`src/rtl/kbd_spi_tx.sv`:
```
// kbd_spi_tx: SPI mode-0 transmitter for the keyboard link.
//
// Snapshots {FLAGS, KEY_MATRIX} into a 48-bit shift register when SEND is
// seen in idle, then shifts the frame out MSB first. KBD_DI changes on the
// falling edge of KBD_CLK and the receiver samples on the rising edge. After
// the last bit, KBD_CS is held low for one more half-period, then released
// for GAP_CYCLES before DONE pulses.
//
// Ports:
//   CLK_14MHZ   in   system clock, rising edge
//   RESET       in   asynchronous, active-high reset
//   SEND        in   frame request, only honoured in idle
//   KEY_MATRIX  in   [39:0] key state, 1 = released
//   FLAGS       in   [7:0] flag byte, sent first
//   BUSY        out  frame or gap in progress
//   DONE        out  one-cycle pulse at the end of the gap
//   KBD_CS      out  frame select, active low
//   KBD_CLK     out  serial clock, idle low
//   KBD_DI      out  serial data
module kbd_spi_tx #(
    parameter int unsigned CLK_DIV    = 7,   // clock cycles per SCK half-period
    parameter int unsigned GAP_CYCLES = 28   // CS-high cycles after a frame
) (
    input  logic        CLK_14MHZ,
    input  logic        RESET,
    input  logic        SEND,
    input  logic [39:0] KEY_MATRIX,
    input  logic [7:0]  FLAGS,
    output logic        BUSY,
    output logic        DONE,
    output logic        KBD_CS,
    output logic        KBD_CLK,
    output logic        KBD_DI
);

    localparam int unsigned FRAME_BITS = 48;
    localparam int unsigned DIV_W = (CLK_DIV > 1) ? $clog2(CLK_DIV) : 1;
    localparam int unsigned GAP_W = (GAP_CYCLES > 1) ? $clog2(GAP_CYCLES) : 1;
    localparam logic [DIV_W-1:0] DIV_LAST = DIV_W'(CLK_DIV - 1);
    localparam logic [GAP_W-1:0] GAP_LAST = GAP_W'(GAP_CYCLES - 1);
    localparam logic [5:0]       BIT_LAST = 6'(FRAME_BITS - 1);

    typedef enum logic [2:0] {
        StIdle,
        StSetup,
        StShift,
        StHold,
        StGap
    } state_t;

    state_t                  state_q, state_d;
    logic [DIV_W-1:0]        div_q, div_d;
    logic [GAP_W-1:0]        gap_q, gap_d;
    logic [5:0]              bit_q, bit_d;
    logic [FRAME_BITS-1:0]   shreg_q, shreg_d;
    logic                    cs_q, cs_d;
    logic                    sck_q, sck_d;
    logic                    di_q, di_d;
    logic                    busy_q, busy_d;
    logic                    done_q, done_d;
    logic                    div_tick;

    assign div_tick = (div_q == DIV_LAST);

    always_ff @(posedge CLK_14MHZ or posedge RESET) begin
        if (RESET) begin
            state_q <= StIdle;
            div_q   <= '0;
            gap_q   <= '0;
            bit_q   <= '0;
            shreg_q <= '0;
            cs_q    <= 1'b1;
            sck_q   <= 1'b0;
            di_q    <= 1'b0;
            busy_q  <= 1'b0;
            done_q  <= 1'b0;
        end else begin
            state_q <= state_d;
            div_q   <= div_d;
            gap_q   <= gap_d;
            bit_q   <= bit_d;
            shreg_q <= shreg_d;
            cs_q    <= cs_d;
            sck_q   <= sck_d;
            di_q    <= di_d;
            busy_q  <= busy_d;
            done_q  <= done_d;
        end
    end

    always_comb begin
        state_d = state_q;
        div_d   = div_q;
        gap_d   = gap_q;
        bit_d   = bit_q;
        shreg_d = shreg_q;
        cs_d    = cs_q;
        sck_d   = sck_q;
        di_d    = di_q;
        busy_d  = busy_q;
        done_d  = 1'b0;

        unique case (state_q)
            StIdle: begin
                if (SEND) begin
                    shreg_d = {FLAGS, KEY_MATRIX};
                    di_d    = FLAGS[7];
                    cs_d    = 1'b0;
                    busy_d  = 1'b1;
                    div_d   = '0;
                    bit_d   = '0;
                    state_d = StSetup;
                end
            end

            // First half-period: MSB already on KBD_DI, raise SCK at the end.
            StSetup: begin
                if (div_tick) begin
                    div_d   = '0;
                    sck_d   = 1'b1;
                    state_d = StShift;
                end else begin
                    div_d = div_q + 1'b1;
                end
            end

            StShift: begin
                if (div_tick) begin
                    div_d = '0;
                    if (sck_q) begin
                        sck_d = 1'b0;
                        if (bit_q == BIT_LAST) begin
                            // Last falling edge: keep bit 0 on KBD_DI for the hold phase.
                            state_d = StHold;
                        end else begin
                            shreg_d = shreg_q << 1;
                            di_d    = shreg_q[FRAME_BITS-2];
                            bit_d   = bit_q + 1'b1;
                        end
                    end else begin
                        sck_d = 1'b1;
                    end
                end else begin
                    div_d = div_q + 1'b1;
                end
            end

            StHold: begin
                if (div_tick) begin
                    div_d   = '0;
                    cs_d    = 1'b1;
                    di_d    = 1'b0;
                    gap_d   = '0;
                    state_d = StGap;
                end else begin
                    div_d = div_q + 1'b1;
                end
            end

            StGap: begin
                if (gap_q == GAP_LAST) begin
                    done_d  = 1'b1;
                    busy_d  = 1'b0;
                    state_d = StIdle;
                end else begin
                    gap_d = gap_q + 1'b1;
                end
            end

            default: begin
                state_d = StIdle;
            end
        endcase
    end

    assign BUSY    = busy_q;
    assign DONE    = done_q;
    assign KBD_CS  = cs_q;
    assign KBD_CLK = sck_q;
    assign KBD_DI  = di_q;

endmodule
```
`config.mk`:
```
export PLATFORM = ihp-sg13g2
export DESIGN_NAME = kbd_spi_tx
export DESIGN_NICKNAME = d
export VERILOG_FILES = /design/src/rtl/kbd_spi_tx.sv
export SDC_FILE = /design/constraint.sdc
export NUM_CORES = 1
export LEC_CHECK = 0
export ABC_AREA = 1
export BUFFER_PORTS_ARGS = -buffer_cell sg13g2_buf_2
export CORE_MARGIN = 20
export CORE_UTILIZATION = 35
export CTS_BUF_LIST = sg13g2_buf_2
export DETAILED_ROUTE_END_ITERATION = 8
export PLACE_DENSITY = 0.56
export RECOVER_POWER = 25
export REMOVE_ABC_BUFFERS = 1
export SLEW_MARGIN = 20
export SYNTH_ARGS = -nofsm -noshare
export SYNTH_HDL_FRONTEND = slang
export SYNTH_SLANG_ARGS = --single-unit
```
`constraint.sdc`:
```
create_clock -name CLK_14MHZ -period 1.6 [get_ports CLK_14MHZ]
set_input_delay 0.24 -clock CLK_14MHZ [delete_from_list [all_inputs] [get_ports CLK_14MHZ]]
set_output_delay 0.24 -clock CLK_14MHZ [all_outputs]
set_load 0.01 [all_outputs]
```
## Yosys cells after proc, flatten, opt, wreduce, memory -nomap -nowiden

Index checks and enable logic that the tools add are counted.

- Add/subtract/negate cells: 3
- Equal/unequal tests: 16
- Multiplexer cells: 41
- Reductions and logical operators: 17

Operator list:

| kind | number |
|---|---|
| 47-bit two-way mux | 4 |
| 47-bit case mux with 2 select lines | 1 |
| 3-bit two-way mux | 9 |
| 6-bit two-way mux | 4 |
| 2-bit inequality test, second input constant | 9 |
| 3-bit case mux with 5 select lines | 1 |
| 1-bit two-way mux | 13 |
| 6-bit case mux with 2 select lines | 1 |
| 3-bit AND reduction | 4 |
| 2-bit nonzero test | 6 |
| 5-bit two-way mux | 2 |
| 5-bit case mux with 2 select lines | 1 |
| 7-bit AND reduction | 1 |
| 6-bit by 1-bit adder with 6-bit output, second input constant | 1 |
| 3-bit by 2-bit equality test with 1-bit output, second input constant | 2 |
| 3-bit equality test, second input constant | 2 |
| 6-bit equality test, second input constant | 1 |
| 1-bit case mux with 2 select lines | 3 |
| 3-bit case mux with 2 select lines | 1 |
| 6-bit AND reduction | 1 |
| 5-bit by 1-bit adder with 5-bit output, second input constant | 1 |
| 5-bit equality test, second input constant | 1 |
| 5-bit AND reduction | 1 |
| 3-bit by 1-bit adder with 3-bit output, second input constant | 1 |
| other kinds (6) | 6 |

- Register bits: 69
- Output and inout bits: 5
- Word-level logic and storage cells: 87

## Depth between registers and ports, before layout

Gate-level depths: netlist (run 1).

- Depth in word-level cells: 5
- Mapped depth: 12
- Gate-level depth less buffers: 9

## Worst setup path after synthesis (run 1)

No wires, ideal clock.

- Path type: register -> register
- Start: register state_q[2]
- End: register bit_q[0]
- Library setup time: 120 ps
- Arrival: 983 ps
- Required time: 1480 ps
- Slack: 497 ps
- Stages on the path, launching flop included: 13
- Period minus slack after synthesis: 1103 ps
- Cell sequence: dfrbpq_1 > buf_8 > nor2_2 > nand2_2 > buf_4 > inv_4 > nand2_2 > buf_8 > nand3_1 > buf_8 > buf_16 > nand2_2 > nand2_1

- Cells in the longest elaborated chain, start to end: 3

Ends and longest elaborated chain:

| what | RTL line | RTL |
|---|---|---|
| start, declared | 51 | `state_t state_q, state_d;` |
| start signal, assigned | 67 | `state_q <= StIdle;` |
| start signal, assigned | 78 | `state_q <= state_d;` |
| 3-bit by 2-bit equality test with 1-bit output or 3-bit zero test (tied branches) | 103 | `unique case (state_q)` |
| 2-bit inequality test (no source line) or 2-bit nonzero test (tied branches) | n/a |  |
| 5-bit AND reduction (no source line) | n/a |  |
| end signal, assigned | 81 | `bit_q <= bit_d;` |
| end, declared | 54 | `logic [5:0] bit_q, bit_d;` |

Parallel ways exist; a longest one is shown, timed or not.
A chain may end at the register's enable or synchronous reset.

## Final worst setup path (run 1)

- Start: register state_q[2]
- End: register shreg_q[21]

- Cells in the longest elaborated chain, start to end: 3

Ends and longest elaborated chain:

| what | RTL line | RTL |
|---|---|---|
| 3-bit by 2-bit equality test with 1-bit output or 3-bit zero test (tied branches) | 103 |  |
| 2-bit inequality test (no source line) or 2-bit nonzero test (tied branches) | n/a |  |
| 5-bit AND reduction (no source line) | n/a |  |
| end signal, assigned | 82 | `shreg_q <= shreg_d;` |
| end, declared | 55 | `logic [FRAME_BITS-1:0] shreg_q, shreg_d;` |

Parallel ways exist; a longest one is shown, timed or not.

==> summary.md, run 1 <==
| Metric | Value |
|---|---|
| Worst Max-Slew Pin Slew | `0.255 ns` |
| Sequential area share after synthesis | `45.5%` |
| Pre-CTS setup slack | `0.175 ns` |
| Max Cap Viol | `0` |
| Average size of a mapped cell | `14.2 um2` |
| Post-CTS setup repair buffer count | `0` |
| Post-Route Setup TNS | `0 ns` |
| Critical path fanouts, max | `7` |
| Min Clock Period, post-route | `1.44 ns` |
| Clock Pin Slew Worst Setup and Hold Paths | `0.07 ns` |
| DRT Wirelength | `13.3 mm` |
| Fin area | `8130 um2` |
| Slowest CP cell | `dfrbpq_1` |
| Largest net degree at the start of global routing | `17` |
| # nets final | `682` |
| Die Ht | `186 um` |
| Input/output buffers | `55` |
| DP Wirelength | `10.4 mm` |
| CTS tree | `built` |
| Cell Area, Placed | `7930 um2` |
| # IOs | `56` |
| Max-fanout violation count | `1` |
| Top FF cell, synth | `dfrbpq_1` |
| Via count | `3,536` |
| Final Max Slew Viols | `0` |
| Top post-synthesis cells by count | `nand2_1 (126), dfrbpq_1 (69), inv_1 (67), o21ai_1 (59), nand2_2 (55)` |
| Netlist cell types | `24` |
| Status | `complete, but fails checks` |
| Clk sinks | `69` |
| Relative slew slack | `89.8%` |
| Area growth, synth to finish | `9.56%` |
| DRT iter0 DRCs | `154` |
| GRT Residual Overflow | `0` |
| Worst min path class | `primary input to flip-flop` |
| CP Launch Type | `flip-flop` |
| DR pass1 iterations | `4` |
| Syn Inst Count | `524` |
| Critical Path RT | `1.82 ns` |
| Final Hold Vio Count | `0` |
| Post-DR vias/cell | `5.53` |
| Final WS setup | `0.159 ns` |
| Worst Setup End Kind | `flip-flop` |
| RSZ-0062 raised after global routing | `false` |
| CTS HTree Levels | `4` |
| Largest area contributor in the netlist | `dfrbpq_1` |
| CP max stage delay | `0.24 ns` |
| Vias in the first global route | `3,640` |
| Violated checks | `fanout limit` |
| Peak VDD IR | `27.2 mV` |
| Starting Density | `36.5%` |
| Post-synthesis cell area | `7420 um2` |
| N_diodes | `0` |
| Max Buffers Root-to-Sink | `2` |
| WS Path Type | `flip-flop to flip-flop` |
| Critical-path cell list | `nor2_2, nand3_1, nand2_1, inv_1, nand3_1, buf_1, buf_1, nand2_2, nand2_1` |
| Clock root cell | `buf_2` |
| Antenna-violating nets left | `0` |
| # fillers | `1,328` |
| Crit path arrival time | `1.66 ns` |
| Pwr Density | `849 nW/um2` |
| DIE AREA | `34,500 um2` |
| Placer Congestion | `0.499` |
| Core Area | `20,300 um2` |
| Finish-stage setup viols | `0` |
| Yosys warns | `1` |
| Synth top area cells | `dfrbpq_1 (46%), nand2_1 (12%), nand2_2 (8.1%)` |
| Die width | `186 um` |
| Tapcells | `0` |
| Yosys reg bits | `69` |
| Lkg Pwr | `789 nW` |
| Std cell rows | `37` |
| Top-count cell post-synth | `nand2_1` |
| Max Fclk | `694 MHz` |
| Post-route DRC | `0` |
| Tot GR Track Use | `5.30%` |
| Synth top area share | `45.5%` |
| Layout Skew | `0.0167 ns` |
| PostCTS Resize Cnt | `0` |
| First-pass GRT wire length | `21.3 mm` |
| Tcrit/Tclk final | `90.0%` |
| Initial antenna violation count | `0` |
| Clk Latency, worst-skew pair | `0.34 ns` |
| Fin Hold WS | `0.160 ns` |
| Routed len/inst | `20.7 um` |
| Hold_buf cts | `0` |
| Total CTS buffers | `17` |
| Share of post-route cells with drive strength above 1 | `22.3%` |
-- cell families (layout without fill, tap and decap cells) --
kind of cell	count (synthesis)	count (layout)	synth area share (%)
compound gates	66	66	8.11
xor+xnor	1	1	0.196
buf+inv	107	223	12.6
flops	69	69	45.5
simple gates	281	281	33.6
-- worst paths after layout --
check	startpoint	to	slack [ns]	cells after the start
setup / recovery	state_q[2]	shreg_q[21]	0.16	9
hold / removal	KEY_MATRIX[1]	shreg_q[1]	0.16	5
setup reg to reg	state_q[2]	shreg_q[21]	0.16	9
hold reg to reg	shreg_q[41]	shreg_q[41]	0.29	2
max in group asynchronous	RESET	bit_q[2]	0.88	4
min in group asynchronous	RESET	KBD_CLK	0.24	2
-- worst max-delay path, delay by kind of cell, from the launching register on --
family,cells,cell delay (ns)
simple gates,6,0.54
buf+inv,3,0.53
flops,1,0.24
-- state kept, by name, indices dropped and copies added, names as in the netlist --
name,count
KBD_DI,1
bit_q,6
KBD_CS,1
gap_q,5
shreg_q,47
DONE,1
BUSY,1
state_q,3
div_q,3
KBD_CLK,1
-- layout by cell type, fill, tap and decap left out --
| cell type | count |
|---|---|
| buf_8 | 1 |
| inv_4 | 1 |
| buf_2 | 80 |
| nand3b_1 | 1 |
| a21oi_1 | 5 |
| xnor2_1 | 1 |
| buf_1 | 59 |
| nand3_1 | 15 |
| nand2_2 | 55 |
| nor2b_1 | 3 |
| a22oi_1 | 2 |
| dfrbpq_1 | 69 |
| nand2b_1 | 2 |
| inv_1 | 78 |
| nor2_1 | 17 |
| nor3_1 | 7 |
| and3_1 | 1 |
| inv_2 | 4 |
| o21ai_1 | 59 |
| nand4_1 | 52 |
| nand2_1 | 126 |
| nor2_2 | 2 |
-- metal layers --
metal	track usage (%)	routed length (um)
Metal2	12.5	7030
Metal3	9.03	6080
Metal4	0	167
Metal5	0	0
-- per-stage QoR --
step / util [%] / power, mW / std cells
floorplan: - / 5.37 / 489
global placement: 39.0 / 6.30 / 612
finish: 40.0 / 6.91 / 640
CTS: 40.0 / 6.96 / 640
global route: 40.0 / 7.42 / 640
detailed placement: 39.0 / 6.34 / 612
-- area by class of cell --
cell class	count	area, um2	area share [%]
clock buffers	17	154	1.90
clock inverters	11	59.9	0.736
inverters	72	405	4.97
multi-input cells	348	3110	38.3
flip-flops and latches	69	3380	41.6
repair buffers	123	1020	12.6
-- power by group --
part | switching [mW] | internal, mW
sequential | 0.288 | 3.34
combinational | 1.65 | 0.983
clock | 0.411 | 0.227
total | 2.35 | 4.55
Power figures use the tool's default switching activity.
==> run 2, diff against run 1 <==
--- a/config.mk
+++ b/config.mk
@@ -7,11 +7,13 @@
 export LEC_CHECK = 0
 export ABC_AREA = 1
 export BUFFER_PORTS_ARGS = -buffer_cell sg13g2_buf_2
+export CELL_PAD_IN_SITES_DETAIL_PLACEMENT = 0
+export CELL_PAD_IN_SITES_GLOBAL_PLACEMENT = 1
 export CORE_MARGIN = 20
 export CORE_UTILIZATION = 35
 export CTS_BUF_LIST = sg13g2_buf_2
 export DETAILED_ROUTE_END_ITERATION = 8
-export PLACE_DENSITY = 0.56
+export PLACE_DENSITY = 0.76
 export RECOVER_POWER = 25
 export REMOVE_ABC_BUFFERS = 1
 export SLEW_MARGIN = 20
==> summary.md, run 2 (synthesis results as in run 1) <==
| Metric | Value |
|---|---|
| Post-route insts no fill | `639 (-0.16%)` |
| Worst Setup End Kind | `flip-flop` |
| DRT iter0 DRCs | `193 (+25%)` |
| RSZ-0062 raised after global routing | `false` |
| Peak VDD IR | `21.8 mV (-20%)` |
| Metal3 wire length | `6.09 mm (+0.13%)` |
| # IOs | `56 (unchanged)` |
| Reg area | `3380 um2 (unchanged)` |
| Max Buffers Root-to-Sink | `2 (unchanged)` |
| Post-route DRC | `0 (unchanged)` |
| Starting Density | `36.5% (unchanged)` |
| Layout Skew | `0.0148 ns (-0.00187 ns)` |
| Post-DR vias/cell | `5.65 (+2.3%)` |
| DRT Wirelength | `13.5 mm (+1.8%)` |
| Worst min path class | `primary input to flip-flop` |
| DR pass1 iterations | `4 (unchanged)` |
| Vias in the first global route | `3,703 (+1.7%)` |
| Critical path origin | `state_q[2]` |
| DIE AREA | `34,500 um2 (unchanged)` |
| Clk Latency, worst-skew pair | `0.33 ns (about the same)` |
| Tapcells | `0 (unchanged)` |
| Area growth, synth to finish | `9.41%` |
| Wire length on Metal2 | `7.17 mm (+2.0%)` |
| Placer Congestion | `0.491 (-1.7%)` |
| CTS tree | `built` |
| Relative slew slack | `90.5% (+0.65 points)` |
| Most frequent cells in the layout | `nand2_1 (126), inv_1 (78), buf_2 (78)` |
| DP Wirelength | `10.6 mm (+1.9%)` |
| Top Registers | `shreg_q: 47 flops, bit_q: 6 flops, gap_q: 5 flops` |
| Input/output buffers | `55 (unchanged)` |
| Largest register FFs | `47 (unchanged)` |
| CTS HTree Levels | `4 (unchanged)` |
| Post-Route Setup TNS | `0 ns (unchanged)` |
| Status | `complete, but fails checks` |
| Initial antenna violation count | `0 (unchanged)` |
| Tot GR Track Use | `5.55% (+0.25 points)` |
| # fillers | `1,339 (+0.83%)` |
| Critical Path RT | `1.80 ns (-0.02 ns)` |
| Violated checks | `fanout limit` |
| Placed cells | `609 (-0.49%)` |
| WS Path Type | `flip-flop to flip-flop` |
| Critical path fanouts, max | `8 (+1)` |
| First-pass GRT wire length | `22.1 mm (+3.6%)` |
| Top reg by flops | `shreg_q` |
| Final core utilization | `39.9% (-0.054 points)` |
| Die width | `186 um (unchanged)` |
| Min Clock Period, post-route | `1.42 ns (-0.0175 ns)` |
| Lkg Pwr | `787 nW (-0.23%)` |
| Multi-input gate area | `3110 um2 (unchanged)` |
| Hold_buf cts | `0 (unchanged)` |
| Hold Startpoint | `KEY_MATRIX[14]` |
| Largest net degree at the start of global routing | `17 (unchanged)` |
| Final Hold Vio Count | `0 (unchanged)` |
| N_diodes | `0 (unchanged)` |
| Clock root cell | `buf_2` |
| Max-fanout violation count | `1 (unchanged)` |
| Launching point of the worst reg2reg path | `state_q[2]` |
| Via count | `3,611 (+2.1%)` |
| Worst Max-Slew Pin Slew | `0.239 ns (-0.0163 ns)` |
| Clock Pin Slew Worst Setup and Hold Paths | `0.07 ns (about the same)` |
| Commonest non-fill, non-tap cell in the layout | `nand2_1` |
| Finish-stage setup viols | `0 (unchanged)` |
| Pwr Density | `853 nW/um2 (+0.41%)` |
| Antenna-violating nets left | `0 (unchanged)` |
| Max Fclk | `703 MHz (+1.2%)` |
| CP Launch Type | `flip-flop` |
| Clk sinks | `69 (unchanged)` |
| Routed len/inst | `21.1 um (+2.0%)` |
| Die Ht | `186 um (unchanged)` |
| Crit path arrival time | `1.63 ns (-0.03 ns)` |
| Fin Hold WS | `0.176 ns (+0.0163 ns)` |
| Share of post-route cells with drive strength above 1 | `22.1% (-0.28 points)` |
| GRT Residual Overflow | `0 (unchanged)` |
| Total CTS buffers | `17 (unchanged)` |
| Std cell rows | `37 (unchanged)` |
| # nets final | `681 (-0.15%)` |
| Tcrit/Tclk final | `89.0% (-1.1 points)` |
| WL Metal4 | `232 um (+39%)` |
| Max Cap Viol | `0 (unchanged)` |
| Final Max Slew Viols | `0 (unchanged)` |
| Core Area | `20,300 um2 (unchanged)` |
-- run 2: cell types whose count changed in the layout (fill, tap and decap cells not counted), sizes merged --
| cell | change |
|---|---|
| buf | -1 |
-- run 2: path summary, 6_finish.rpt --
| check | cells past startpoint | slack (ns) | endpoint |
|---|---|---|---|
| max | 8 | 0.18 | shreg_q[38] |
| min | 5 | 0.18 | shreg_q[14] |
| max reg2reg | 8 | 0.18 | shreg_q[38] |
| min reg2reg | 2 | 0.29 | shreg_q[34] |
| max in group asynchronous | 4 | 0.80 | shreg_q[34] |
| min in group asynchronous | 2 | 0.28 | DONE |
-- run 2: per-layer routing --
metal	vias up	GRT usage, %	part of all wire [%]
Metal5	-	0	0.15
Metal4	3	0	1.7
Metal3	52	9.34	45
Metal2	1594	13.3	53
Metal1	1962	-	-
-- run 2: report_power, final --
group | switching, mW | internal (mW) | total (mW)
registers | 0.294 | 3.34 | 3.64
clock network | 0.409 | 0.227 | 0.637
logic | 1.66 | 0.991 | 2.65
total | 2.36 | 4.56 | 6.93
-- run 2: layout make-up --
type	instances	area share (%)
Inverter	72	4.98
Timing Repair Buffer	122	12.5
Multi-Input combinational cell	348	38.3
Clock buffer	17	1.90
Sequential cell	69	41.6
Clock inverter	11	0.737
-- run 2: metrics by stage --
step,setup slack [ns],instance area (um2),power (mW)
4_1_cts,0.172,8110,6.97
3_3_place_gp,0.237,7900,6.28
2_1_floorplan,-1.83,6900,5.37
5_1_grt,0.0378,8120,7.46
3_5_place_dp,0.203,7900,6.34
6_report,0.177,8120,6.93
-- run 2: timing repair --
item | CTS | global route
resized for setup | 0 | 0
setup endpoints to repair | 0 | 2
setup buffers | 0 | 2
-- run 2: critical path, cell delays in order, from the launching register on --
cell and delay [ns]:
dfrbpq_1 0.25, nor2_2 0.16, nand2_2 0.12, buf_1 0.12, buf_1 0.13, buf_1 0.16, o21ai_1 0.14, nand4_1 0.15
nand2_1 0.06
